[config.mk]
export PLATFORM = ihp-sg13g2
export DESIGN_NAME = cpu_ctrl_fsm
export DESIGN_NICKNAME = d
export VERILOG_FILES = /design/src/rtl/cpu_pkg.sv /design/src/rtl/cpu_ctrl_dec.sv /design/src/rtl/cpu_ctrl_fsm.sv
export SDC_FILE = /design/constraint.sdc
export NUM_CORES = 1
export LEC_CHECK = 0
export BUFFER_PORTS_ARGS = -buffer_cell sg13g2_buf_2
export CORE_AREA = 30 30 93 96
export DETAILED_ROUTE_END_ITERATION = 10
export DIE_AREA = 0 0 123 126
export PLACE_DENSITY = 0.58
export SETUP_SLACK_MARGIN = 0.4
export SYNTH_ARGS = -nofsm -noshare
export SYNTH_HDL_FRONTEND = slang
export SYNTH_SLANG_ARGS = --single-unit
[constraint.sdc]
create_clock -name clk -period 1.4 [get_ports clk]
set_clock_uncertainty 0.05 [all_clocks]
set_input_delay 0.42 -clock clk [delete_from_list [all_inputs] [get_ports clk]]
set_output_delay 0.42 -clock clk [all_outputs]
set_load 0.01 [all_outputs]
[src/rtl/cpu_pkg.sv]
// rtl/cpu_pkg.sv - shared states, opcodes, function codes and instruction field positions for the CPU control path
package cpu_pkg;

  typedef enum logic [2:0] {
    ST_RST    = 3'd0,
    ST_FETCH  = 3'd1,
    ST_DECODE = 3'd2,
    ST_EXEC   = 3'd3,
    ST_MEM    = 3'd4,
    ST_WB     = 3'd5,
    ST_HALT   = 3'd6
  } state_e;

  localparam logic [2:0] OPC_R    = 3'b000;
  localparam logic [2:0] OPC_ADDI = 3'b001;
  localparam logic [2:0] OPC_SUBI = 3'b010;
  localparam logic [2:0] OPC_ST   = 3'b011;
  localparam logic [2:0] OPC_LD   = 3'b100;
  localparam logic [2:0] OPC_HALT = 3'b111;

  localparam logic [3:0] FN_ADD = 4'b0000;
  localparam logic [3:0] FN_SUB = 4'b0001;
  localparam logic [3:0] FN_SLT = 4'b0011;
  localparam logic [3:0] FN_AND = 4'b0100;
  localparam logic [3:0] FN_OR  = 4'b0101;
  localparam logic [3:0] FN_NOT = 4'b0110;
  localparam logic [3:0] FN_XOR = 4'b0111;

  localparam logic [2:0] ALU_ADD = 3'b000;
  localparam logic [2:0] ALU_SUB = 3'b001;
  localparam logic [2:0] ALU_SLT = 3'b011;
  localparam logic [2:0] ALU_AND = 3'b100;
  localparam logic [2:0] ALU_OR  = 3'b101;
  localparam logic [2:0] ALU_NOT = 3'b110;
  localparam logic [2:0] ALU_XOR = 3'b111;

  localparam int OPC_MSB  = 15;
  localparam int OPC_LSB  = 13;
  localparam int FUNC_MSB = 3;
  localparam int FUNC_LSB = 0;

endpackage

[src/rtl/cpu_ctrl_dec.sv]
// rtl/cpu_ctrl_dec.sv - combinational instruction decoder: IR to ALU code and instruction class flags
module cpu_ctrl_dec
  import cpu_pkg::*;
(
  input  logic [15:0] ir,
  output logic [2:0]  alu_code,
  output logic        is_r,
  output logic        is_imm,
  output logic        is_ld,
  output logic        is_st,
  output logic        is_halt,
  output logic        illegal
);

  logic [2:0] opc;
  logic [3:0] func;
  logic       unused_fields;

  assign opc  = ir[OPC_MSB:OPC_LSB];
  assign func = ir[FUNC_MSB:FUNC_LSB];
  // Register and immediate fields are consumed by the datapath, not here.
  assign unused_fields = ^ir[OPC_LSB-1:FUNC_MSB+1];

  always_comb begin
    alu_code = ALU_ADD;
    is_r     = 1'b0;
    is_imm   = 1'b0;
    is_ld    = 1'b0;
    is_st    = 1'b0;
    is_halt  = 1'b0;
    illegal  = 1'b0;
    case (opc)
      OPC_R: begin
        is_r = 1'b1;
        case (func)
          FN_ADD:  alu_code = ALU_ADD;
          FN_SUB:  alu_code = ALU_SUB;
          FN_SLT:  alu_code = ALU_SLT;
          FN_AND:  alu_code = ALU_AND;
          FN_OR:   alu_code = ALU_OR;
          FN_NOT:  alu_code = ALU_NOT;
          FN_XOR:  alu_code = ALU_XOR;
          default: illegal  = 1'b1;
        endcase
      end
      OPC_ADDI: is_imm = 1'b1;
      OPC_SUBI: begin
        is_imm   = 1'b1;
        alu_code = ALU_SUB;
      end
      OPC_ST: begin
        is_imm = 1'b1;
        is_st  = 1'b1;
      end
      OPC_LD: begin
        is_imm = 1'b1;
        is_ld  = 1'b1;
      end
      OPC_HALT: is_halt = 1'b1;
      default:  illegal = 1'b1;
    endcase
  end

endmodule

[src/rtl/cpu_ctrl_fsm.sv]
// rtl/cpu_ctrl_fsm.sv - multi-cycle CPU control FSM with mem_ack timeout
// Optional retired-instruction counter enabled by CPU_CTRL_RETIRE_CNT_EN.
module cpu_ctrl_fsm
  import cpu_pkg::*;
#(
  parameter int MAX_WAIT = 0
) (
  input  logic        clk,
  input  logic        rst_n,
  input  logic [15:0] instr,
  input  logic        mem_ack,
  output logic        mem_req,
  output logic        mem_we,
  output logic        mem_addr_sel,
  output logic        ir_load,
  output logic        pc_load,
  output logic [2:0]  alu_code,
  output logic        alu_src_b,
  output logic        reg_we,
  output logic        reg_dst,
  output logic        reg_wsel,
  output logic        illegal_op,
  output logic        bus_err,
  output logic        halted
`ifdef CPU_CTRL_RETIRE_CNT_EN
  ,
  output logic [15:0] retired
`endif
);

  localparam logic [15:0] WAIT_LAST = 16'(MAX_WAIT - 1);

  state_e      state_q, state_d;
  logic [15:0] ir_q, ir_d;
  logic [15:0] wait_q, wait_d;
  logic        bus_err_q, bus_err_d;

  logic [2:0]  dec_alu_code;
  logic        dec_is_r, dec_is_imm, dec_is_ld, dec_is_st, dec_is_halt, dec_illegal;

  cpu_ctrl_dec u_dec (
    .ir       (ir_q),
    .alu_code (dec_alu_code),
    .is_r     (dec_is_r),
    .is_imm   (dec_is_imm),
    .is_ld    (dec_is_ld),
    .is_st    (dec_is_st),
    .is_halt  (dec_is_halt),
    .illegal  (dec_illegal)
  );

  always_comb begin
    state_d      = state_q;
    ir_d         = ir_q;
    wait_d       = '0;
    bus_err_d    = bus_err_q;
    mem_req      = 1'b0;
    mem_we       = 1'b0;
    mem_addr_sel = 1'b0;
    ir_load      = 1'b0;
    pc_load      = 1'b0;
    alu_code     = ALU_ADD;
    alu_src_b    = 1'b0;
    reg_we       = 1'b0;
    reg_dst      = 1'b0;
    reg_wsel     = 1'b0;
    illegal_op   = 1'b0;
    halted       = 1'b0;

    case (state_q)
      ST_RST: state_d = ST_FETCH;
      ST_FETCH: begin
        mem_req = 1'b1;
        ir_load = mem_ack;
        pc_load = mem_ack;
        if (mem_ack) begin
          ir_d    = instr;
          state_d = ST_DECODE;
        end
      end
      ST_DECODE: begin
        if (dec_illegal) begin
          illegal_op = 1'b1;
          state_d    = ST_FETCH;
        end else if (dec_is_halt) begin
          state_d = ST_HALT;
        end else begin
          state_d = ST_EXEC;
        end
      end
      ST_EXEC: begin
        alu_code  = dec_alu_code;
        alu_src_b = dec_is_imm;
        reg_dst   = dec_is_r;
        reg_wsel  = dec_is_ld;
        state_d   = (dec_is_ld || dec_is_st) ? ST_MEM : ST_WB;
      end
      ST_MEM: begin
        mem_req      = 1'b1;
        mem_addr_sel = 1'b1;
        mem_we       = dec_is_st;
        alu_code     = dec_alu_code;
        alu_src_b    = dec_is_imm;
        reg_dst      = dec_is_r;
        reg_wsel     = dec_is_ld;
        if (mem_ack) state_d = dec_is_st ? ST_FETCH : ST_WB;
      end
      ST_WB: begin
        reg_we    = 1'b1;
        alu_code  = dec_alu_code;
        alu_src_b = dec_is_imm;
        reg_dst   = dec_is_r;
        reg_wsel  = dec_is_ld;
        state_d   = ST_FETCH;
      end
      ST_HALT: halted = 1'b1;
      default: state_d = ST_RST;
    endcase

    // Waiting states only hold while unacked, so the count naturally clears on any state change.
    if (mem_req && !mem_ack) begin
      if ((MAX_WAIT > 0) && (wait_q == WAIT_LAST)) begin
        bus_err_d = 1'b1;
        state_d   = ST_HALT;
      end else begin
        wait_d = wait_q + 16'd1;
      end
    end
  end

  assign bus_err = bus_err_q;

  always_ff @(posedge clk or negedge rst_n) begin
    if (!rst_n) begin
      state_q   <= ST_RST;
      ir_q      <= '0;
      wait_q    <= '0;
      bus_err_q <= 1'b0;
    end else begin
      state_q   <= state_d;
      ir_q      <= ir_d;
      wait_q    <= wait_d;
      bus_err_q <= bus_err_d;
    end
  end

`ifdef CPU_CTRL_RETIRE_CNT_EN
  logic [15:0] retired_q, retired_d;

  // A store retires on its memory ack; everything else that writes retires leaving WB.
  always_comb begin
    retired_d = retired_q;
    if ((state_q == ST_WB) || ((state_q == ST_MEM) && mem_ack && dec_is_st)) begin
      retired_d = retired_q + 16'd1;
    end
  end

  always_ff @(posedge clk or negedge rst_n) begin
    if (!rst_n) retired_q <= '0;
    else        retired_q <= retired_d;
  end

  assign retired = retired_q;
`endif

endmodule

==> results of run 1 <==
## metrics by stage
stage	cells	area, um^2
5_1_grt	148	2110
3_5_place_dp	106	1432
6_report	148	2110
3_3_place_gp	106	1432
4_1_cts	136	1853
2_1_floorplan	80	1257
## per-layer routing
layer	up-vias	GRT usage (%)	part of all wire, %
Metal3	24	4.525	37
Metal4	0	0	2.6
Metal5	-	0	0
Metal1	414	-	-
Metal2	325	8.037	60
## cell type report
type	instances	area [um^2]	area share (%)
inverters	5	32.66	1.548
multi-input cells	59	696.7	33.02
clock buffers	4	34.47	1.634
repair buffers	69	834.6	39.55
flip-flops and latches	10	504.4	23.90
tie cells	1	7.258	0.3439
## power breakdown
part           switching, W  internal, W
Combinational      0.000581     0.000855
Sequential        0.0000928     0.000600
Clock             0.0000637    0.0000507
Total              0.000737      0.00151
## sequential cells by signal, summed over array words and instances, names as in the netlist
register,flops
ir_q,7
state_q,3
## timing repair
item	CTS	global route
setup buffers	26	12
gates resized for setup	26	25
endpoints found under the setup margin	16	24
pin swaps	7	9
## cells by family after synthesis
family	after synthesis	synth area share, %
and+or+nand+nor	36	28.20
other	1	0.6098
AOI/OAI and AO/OA	19	15.39
buffers and inverters	10	8.232
muxes	4	6.403
DFF	10	41.16
## worst max path at each step
| stage | depth (start not counted) | endpoint | slack [ns] |
|---|---|---|---|
| after detailed placement | 3 | pc_load | 0.14 |
| final | 6 | illegal_op | -0.05 |
| after CTS | 5 | alu_code[1] | -0.005 |
| after global placement | 3 | ir_load | 0.14 |
| after floorplan | 3 | pc_load | 0.19 |
| after global routing | 6 | illegal_op | -0.12 |
## worst max-delay path, stage by stage, from the launching register on
cell and delay (ns):
dfrbpq_2 0.23, buf_2 0.11, nand2b_1 0.07, a21oi_1 0.09
o21ai_1 0.10, nor3_2 0.11, buf_2 0.11
## cells in the mapped netlist, drive strengths merged, types with 2 or more instances
library cell	n
mux2	4
and2	3
nor2b	4
o21ai	9
nor3	2
buf	5
nand2b	3
nor2	3
a21oi	8
nand2	9
or2	4
dfrbpq	10
inv	5
nand3	2
and3	3
nor4	3
==> metrics.cfg, run 1 <==
[routing]
wl_per_cell_um = 25.23
drc = 0
wl_metal3_mm = 1.389
vias = 763
drt-initial-drc-count = 61
wl_metal2_mm = 2.248
antenna_left = 0
dr_wl_metal4_um = 96
wl_mm = 3.734
drt_pass1_iterations = 4
viasPerCell = 5.155

[grt]
grt_pass1_wl_mm = 5.119
grt.overflow.total = 0
grt_max_degree = 9
antenna_found_initial = 0
grt_pass1_vias = 724
grt.total_usage_pct = 3.028

[sta]
post-route-period-util_pct = 103.6
maxSlewViolCount = 0
tightest_slew_ns = 0.2007
setup_viol = 4
relSlewSlack_pct = 92.00
fin_crit_ns = 1.451
max_freq_mhz = 689.2
drv_fanout = 0
rsz0062_at_grt = true
setup_tns_ns = -0.1161
worst_hold_slack_ns = 0.3035
worst_slack_ns = -0.05104
hold_viol_final = 0

[synth]
synth.distinct_cells = 26
syn_inst = 80
avgSynthCellArea_um2 = 14.88
ys_seq_elements = 10
syn-num-nets = 99
ys.flop_type = dfrbpq_1
ys_warn_count = 1
ys_seq_area_share_pct = 41.16
synth.area.top_cells = dfrbpq_1, o21ai_1, nand2_1
synth_area_um2 = 1190
yosys.area.top_type = dfrbpq_1
synth_top_area_share_pct = 41.16

[floorplanning]
die_y_um = 126
die_area_um2 = 15500
nWellTaps = 0
core_area_um2 = 4010
ios = 34
die_x_um = 123
std_cell_rows = 17
start_util_pct = 29.68

[job]
drv_cap = 0

[worst_setup_path]
path_class = reg -> out
r2r_cells = 14
timing.rr.start = ir_q[15]
critPathArrivalTime_ns = 0.98
crit_start = ir_q[15]
critPathCaptureType = output port
crit_path_max_fanout = 6
cp.required_ns = 0.93
reg2reg_to = state_q[1]
cp-start-kind = flop
r2r_setup_slack_ns = -0.04

[outcome]
outcome = finished, violations left
violations = negative setup slack

[clock_tree]
numCtsBuffers = 3
clockBufferDepth = 2
h-tree-depth = 1
clock_sinks = 10
cts_hold_buffers = 0
cts_tree = done
cts_root_buffer = buf_2
clk_latency_ns = 0.16
clk_pin_slew_worst_paths_ns = 0.06

[cells_and_area]
drive_gt1_share_pct = 54.73
layout_common_cells = buf_2, buf_1, buf_8
area_growth_pct = 77.29
final_core_util_pct = 52.62
antennaDiodeCount = 0
mostFrequentLayoutCell = buf_2
fill_cells = 228
final_nets = 168

[power]
power_leakage_nw = 138.7
finalPower_w = 0.002243
ir_drop_v = 0.01555
power.density_nw_per_um2 = 1063

[min_path]
worstHoldPathCells = 2
holdPathEnd = ir_q[3]
holdCritStartpoint = ir_q[3]
hold_path_class = reg -> reg

[placement]
port_buffers = 23
dpl_worst_slack_ns = 0.1414
gp_congestion = 0.4995
hpwl_mm = 2.334

No activity file was read; power rests on OpenSTA's default activity.
==> inputs of run 2 (changes only) <==
CELL_PAD_IN_SITES_DETAIL_PLACEMENT = 2   (was default)
CELL_PAD_IN_SITES_GLOBAL_PLACEMENT = 2   (was default)
CORE_AREA = default   (was 30 30 93 96)
CORE_MARGIN = 30   (was default)
CORE_UTILIZATION = 28   (was default)
DIE_AREA = default   (was 0 0 123 126)
PLACE_DENSITY = 0.83   (was 0.58)
==> run 2 against run 1 <==
Net effect: the flow still finishes with violations (negative setup slack); die area increased by 1.1%; fmax decreased by 11%; total power up 0.60%; non-clock buffer count grew 3; wire length up 29%; sequential share of layout area up 0.39 points; sequential power about the same; global-route usage rose by 0.29 points; count of clock-buffer cells in the layout unchanged; critical path depth up 8; largest cell class unchanged; first-iteration DRC count fell by 31%.
==> metrics.cfg, run 2 (synthesis results as in run 1) <==
[cells_and_area]
layout_common_cells = buf_2, buf_1, o21ai_1
area_growth_pct = 73.78
antennaDiodeCount = 0
drive_gt1_share_pct = 53.64
final_nets = 171
final_core_util_pct = 49.67
mostFrequentLayoutCell = buf_2
reg_top3 = ir_q (7), state_q (3)
largest_reg_flops = 7
regMostFlops = ir_q

[floorplanning]
core_area_um2 = 4164
ios = 34
nWellTaps = 0
die_area_um2 = 15680
start_util_pct = 28.58
die_x_um = 125.2
std_cell_rows = 17
die_y_um = 125.2

[placement]
dpl_worst_slack_ns = 0.1417
port_buffers = 23
gp_congestion = 0.5113
hpwl_mm = 2.704

[routing]
wl_per_cell_um = 31.79
vias = 873
drt-initial-drc-count = 42
viasPerCell = 5.781
drt_pass1_iterations = 4
wl_mm = 4.801
antenna_left = 0
drc = 0

[worst_setup_path]
reg2reg_to = state_q[1]
critPathCaptureType = flop
endpoint = state_q[1]
path_class = reg -> reg
r2r_setup_slack_ns = -0.23
timing.rr.start = ir_q[15]
cp-start-kind = flop
cp.required_ns = 1.41
critPathArrivalTime_ns = 1.63
crit_path_max_fanout = 5
crit_start = ir_q[15]
r2r_cells = 14

[clock_tree]
cts_tree = done
clk_latency_ns = 0.17
numCtsBuffers = 3
clk_pin_slew_worst_paths_ns = 0.07
h-tree-depth = 1
clock_sinks = 10
cts_root_buffer = buf_2
clockBufferDepth = 2

[sta]
tightest_slew_ns = 0.1796
post-route-period-util_pct = 116.1
hold_viol_final = 0
rsz0062_at_grt = true
max_freq_mhz = 615.2
relSlewSlack_pct = 92.84
drv_fanout = 0
fin_crit_ns = 1.625
worst_slack_ns = -0.2255
maxSlewViolCount = 0
setup_viol = 9

[grt]
antenna_found_initial = 0
grt_pass1_vias = 789
grt.overflow.total = 0
grt_max_degree = 9
grt.total_usage_pct = 3.318
grt_pass1_wl_mm = 5.659

[min_path]
hold_path_class = reg -> reg
worstHoldPathCells = 2

[power]
pwr-share-seq_pct = 30.5
power.density_nw_per_um2 = 1091
pwr-share-clk_pct = 5.2
intPower_w = 0.001419
power_leakage_nw = 144.1
swShare_pct = 37.09
comb_power_share_pct = 64.3
p_switching_w = 0.0008369
ir_drop_v = 0.007731

[job]
drv_cap = 0

[outcome]
outcome = finished, violations left
violations = negative setup slack

[run 2: per-stage QoR]
step	power, W	std cells	hold slack [ns]	setup TNS (ns)	cell area, um^2
2_1_floorplan	0.001198	80	0.2380	0	1257
3_3_place_gp	0.001341	107	0.2548	0	1439
3_5_place_dp	0.001385	107	0.2607	0	1439
4_1_cts	0.001849	133	0.2936	-0.05605	1785
5_1_grt	0.002376	151	0.3284	-1.414	2068
6_report	0.002256	151	0.2902	-0.7753	2068
[run 2: power by group through the flow]
| stage | clock network [W] | registers (W) | logic (W) |
|---|---|---|---|
| 2_1_floorplan | 0 | 0.000671 | 0.000527 |
| 3_3_place_gp | 0 | 0.000693 | 0.000648 |
| 3_5_place_dp | 0 | 0.000704 | 0.000681 |
| 4_1_cts | 0.000115 | 0.000692 | 0.00104 |
| 5_1_grt | 0.000130 | 0.000704 | 0.00154 |
| 6_report | 0.000117 | 0.000689 | 0.00145 |
[run 2: timing repair]
item,4_1_cts,5_1_grt
hold buffers,0,0
pin swaps,8,22
setup endpoints to repair,18,23
resized for setup,21,33
setup buffers,22,18
[run 2: layout make-up]
class	instances	area, um^2
multi-input combinational	59	696.7
inverter	5	54.43
clock buffer	4	34.47
sequential	10	502.6
fill	282	2096
tie	1	7.258
timing repair buffer	72	772.9
[run 2: metal layers]
layer   vias up  routed length (um)  GRT usage [%]
Metal3       12                1884          5.057
Metal4        0                  76              0
Metal2      439                2839          8.630
Metal1      422                   -              -
Metal5        -                   0              0
[run 2: worst max-delay path, cell delays in order, from the launching register on]
cell	delay [ns]
dfrbpq_2	0.23
buf_1	0.09
nor4_2	0.17
o21ai_1	0.14
buf_1	0.10
buf_1	0.07
buf_1	0.08
buf_1	0.06
buf_1	0.06
buf_1	0.07
buf_1	0.06
buf_2	0.08
buf_2	0.07
buf_2	0.07
a21o_1	0.10
[run 2: how the worst min path moves through the flow]
stage / startpoint / to / slack, ns
2_1_floorplan: ir_q[1] / ir_q[1] / 0.24
3_3_place_gp: ir_q[1] / ir_q[1] / 0.25
3_5_place_dp: ir_q[1] / ir_q[1] / 0.26
4_1_cts: ir_q[1] / ir_q[1] / 0.29
5_1_grt: ir_q[1] / ir_q[1] / 0.33
6_report: ir_q[1] / ir_q[1] / 0.29
==> inputs of run 3 (changes only) <==
CORE_UTILIZATION = 29   (was 28)
CTS_BUF_LIST = sg13g2_buf_8   (was default)
PLACE_DENSITY = 0.85   (was 0.83)
==> run 3 against run 2 <==
Net effect: the flow still finishes with violations (negative setup slack); combinational power is 15% lower; worst setup slack improved by 0.15 ns; die area down 1.8%; critical path depth fell by 9; largest cell class is now multi-input gates; fmax grew 10%; clock power up 110%; via count fell by 1.3%; utilization increased by 1.4 points; count of clock-buffer cells in the layout fell by 1.
==> metrics.cfg, run 3 (synthesis results as in run 1) <==
[outcome]
outcome = finished, violations left
violations = negative setup slack

[worst_setup_path]
path_class = reg -> out
crit_path_max_fanout = 2
cp.required_ns = 0.93
cp-start-kind = flop
cp_cell_sequence = nor2b_2 -> a21oi_2 -> nor4_2 -> and3_1 -> buf_2
crit_slowest_cell = dfrbpq_2
critPathArrivalTime_ns = 1.01
cp_top_family = simple AND/OR/NAND/NOR gates
r2r_setup_slack_ns = 0.17
cp_slowest_stage_delay_ns = 0.19
critPathCaptureType = output port
cp.depth = 5
r2r_cells = 9
worstPathBufferInverterCount = 1

[sta]
max_freq_mhz = 677.0
rsz0062_at_grt = true
drv_fanout = 0
tightest_slew_ns = 0.2195
fin_crit_ns = 1.477
maxSlewViolCount = 0
hold_viol_final = 0
relSlewSlack_pct = 91.24
worst_slack_ns = -0.07714
post-route-period-util_pct = 105.5
setup_viol = 6

[clock_tree]
clockBufferDepth = 2
cts_hold_buffers = 0
clock_sinks = 10
clk_pin_slew_worst_paths_ns = 0.03
clk_latency_ns = 0.13
cts_root_buffer = buf_8
cts_tree = done
numCtsBuffers = 3
h-tree-depth = 1

[min_path]
worstHoldPathCells = 1
hold_path_class = reg -> reg

[floorplanning]
core_area_um2 = 3832
start_util_pct = 31.06
nWellTaps = 0
die_area_um2 = 15390
die_y_um = 124.1
std_cell_rows = 16
ios = 34
die_x_um = 124.1

[grt]
grt.total_usage_pct = 3.634
grt.overflow.total = 0
grt_max_degree = 9
grt_pass1_wl_mm = 6.062
antenna_found_initial = 0
grt_pass1_vias = 786

[power]
finalPower_w = 0.002189
ir_drop_v = 0.007949
power.density_nw_per_um2 = 1119
power_leakage_nw = 127.2

[cells_and_area]
fin_area_um2 = 1956
final_nets = 163
layout_common_cells = buf_1, buf_2, buf_8
mostFrequentLayoutCell = buf_1
regMostFlops = ir_q
fill_cells = 267
fin_cells = 143
drive_gt1_share_pct = 44.76
largest_reg_flops = 7
reg_top3 = ir_q (7), state_q (3)
area_growth_pct = 64.33
antennaDiodeCount = 0

[routing]
wl_metal3_mm = 1.953
wl_mm = 5.131
wl_per_cell_um = 35.88
top_layer_used = Metal4
antenna_left = 0
dr_wl_metal4_um = 46
viasPerCell = 6.028
drt-initial-drc-count = 53
wl_metal2_mm = 3.131
drc = 0
drt_pass1_iterations = 4
vias = 862

[job]
drv_cap = 0

[placement]
gp_congestion = 0.4829
hpwl_mm = 2.775
post-place-cells = 106
port_buffers = 23
place_area_um2 = 1435

run 3: final cells by class:
| type | count | area, um^2 | share of cell area, % |
|---|---|---|---|
| multi-input combinational | 59 | 665.9 | 34.04 |
| clock buffer | 3 | 70.76 | 3.618 |
| tie | 1 | 7.258 | 0.3711 |
| inverter | 5 | 41.73 | 2.134 |
| timing repair buffer | 64 | 662.3 | 33.86 |
| clock inverter | 1 | 5.443 | 0.2783 |
| sequential | 10 | 502.6 | 25.70 |
run 3: report_power, final:
group	total (W)	switching (W)	internal (W)
clock	0.000249	0.0000882	0.000160
sequential	0.000707	0.000106	0.000601
combinational	0.00123	0.000608	0.000626
total	0.00219	0.000802	0.00139
run 3: what timing repair did:
action / CTS / global route
setup endpoints to repair: 21 / 23
gates resized for setup: 15 / 12
pin swaps: 6 / 15
setup buffers: 15 / 18
hold endpoints to repair: 0 / 0
run 3: metal layers:
metal,GRT usage [%],vias to the layer above
Metal1,-,402
Metal5,0,-
Metal2,10.19,452
Metal4,0.4405,0
Metal3,4.611,8
run 3: through the flow:
step	TNS, ns	hold slack [ns]	setup WS, ns	utilization [%]
finish	-0.1937	0.2994	-0.07714	51.04
CTS	-0.01008	0.2877	-0.01008	45.50
global route	-0.5467	0.3156	-0.1074	51.04
detailed placement	0	0.2715	0.1198	37.45
floorplan	0	0.2380	0.1939	-
global placement	0	0.2576	0.1540	37.45
run 3: path summary, 6_finish.rpt:
check                               to  startpoint
max                        alu_code[1]  state_q[0]
min in group asynchronous     ir_q[15]       rst_n
max in group asynchronous     ir_q[13]       rst_n
min reg2reg                    ir_q[0]     ir_q[0]
min                            ir_q[0]     ir_q[0]
max reg2reg                   ir_q[15]  state_q[0]
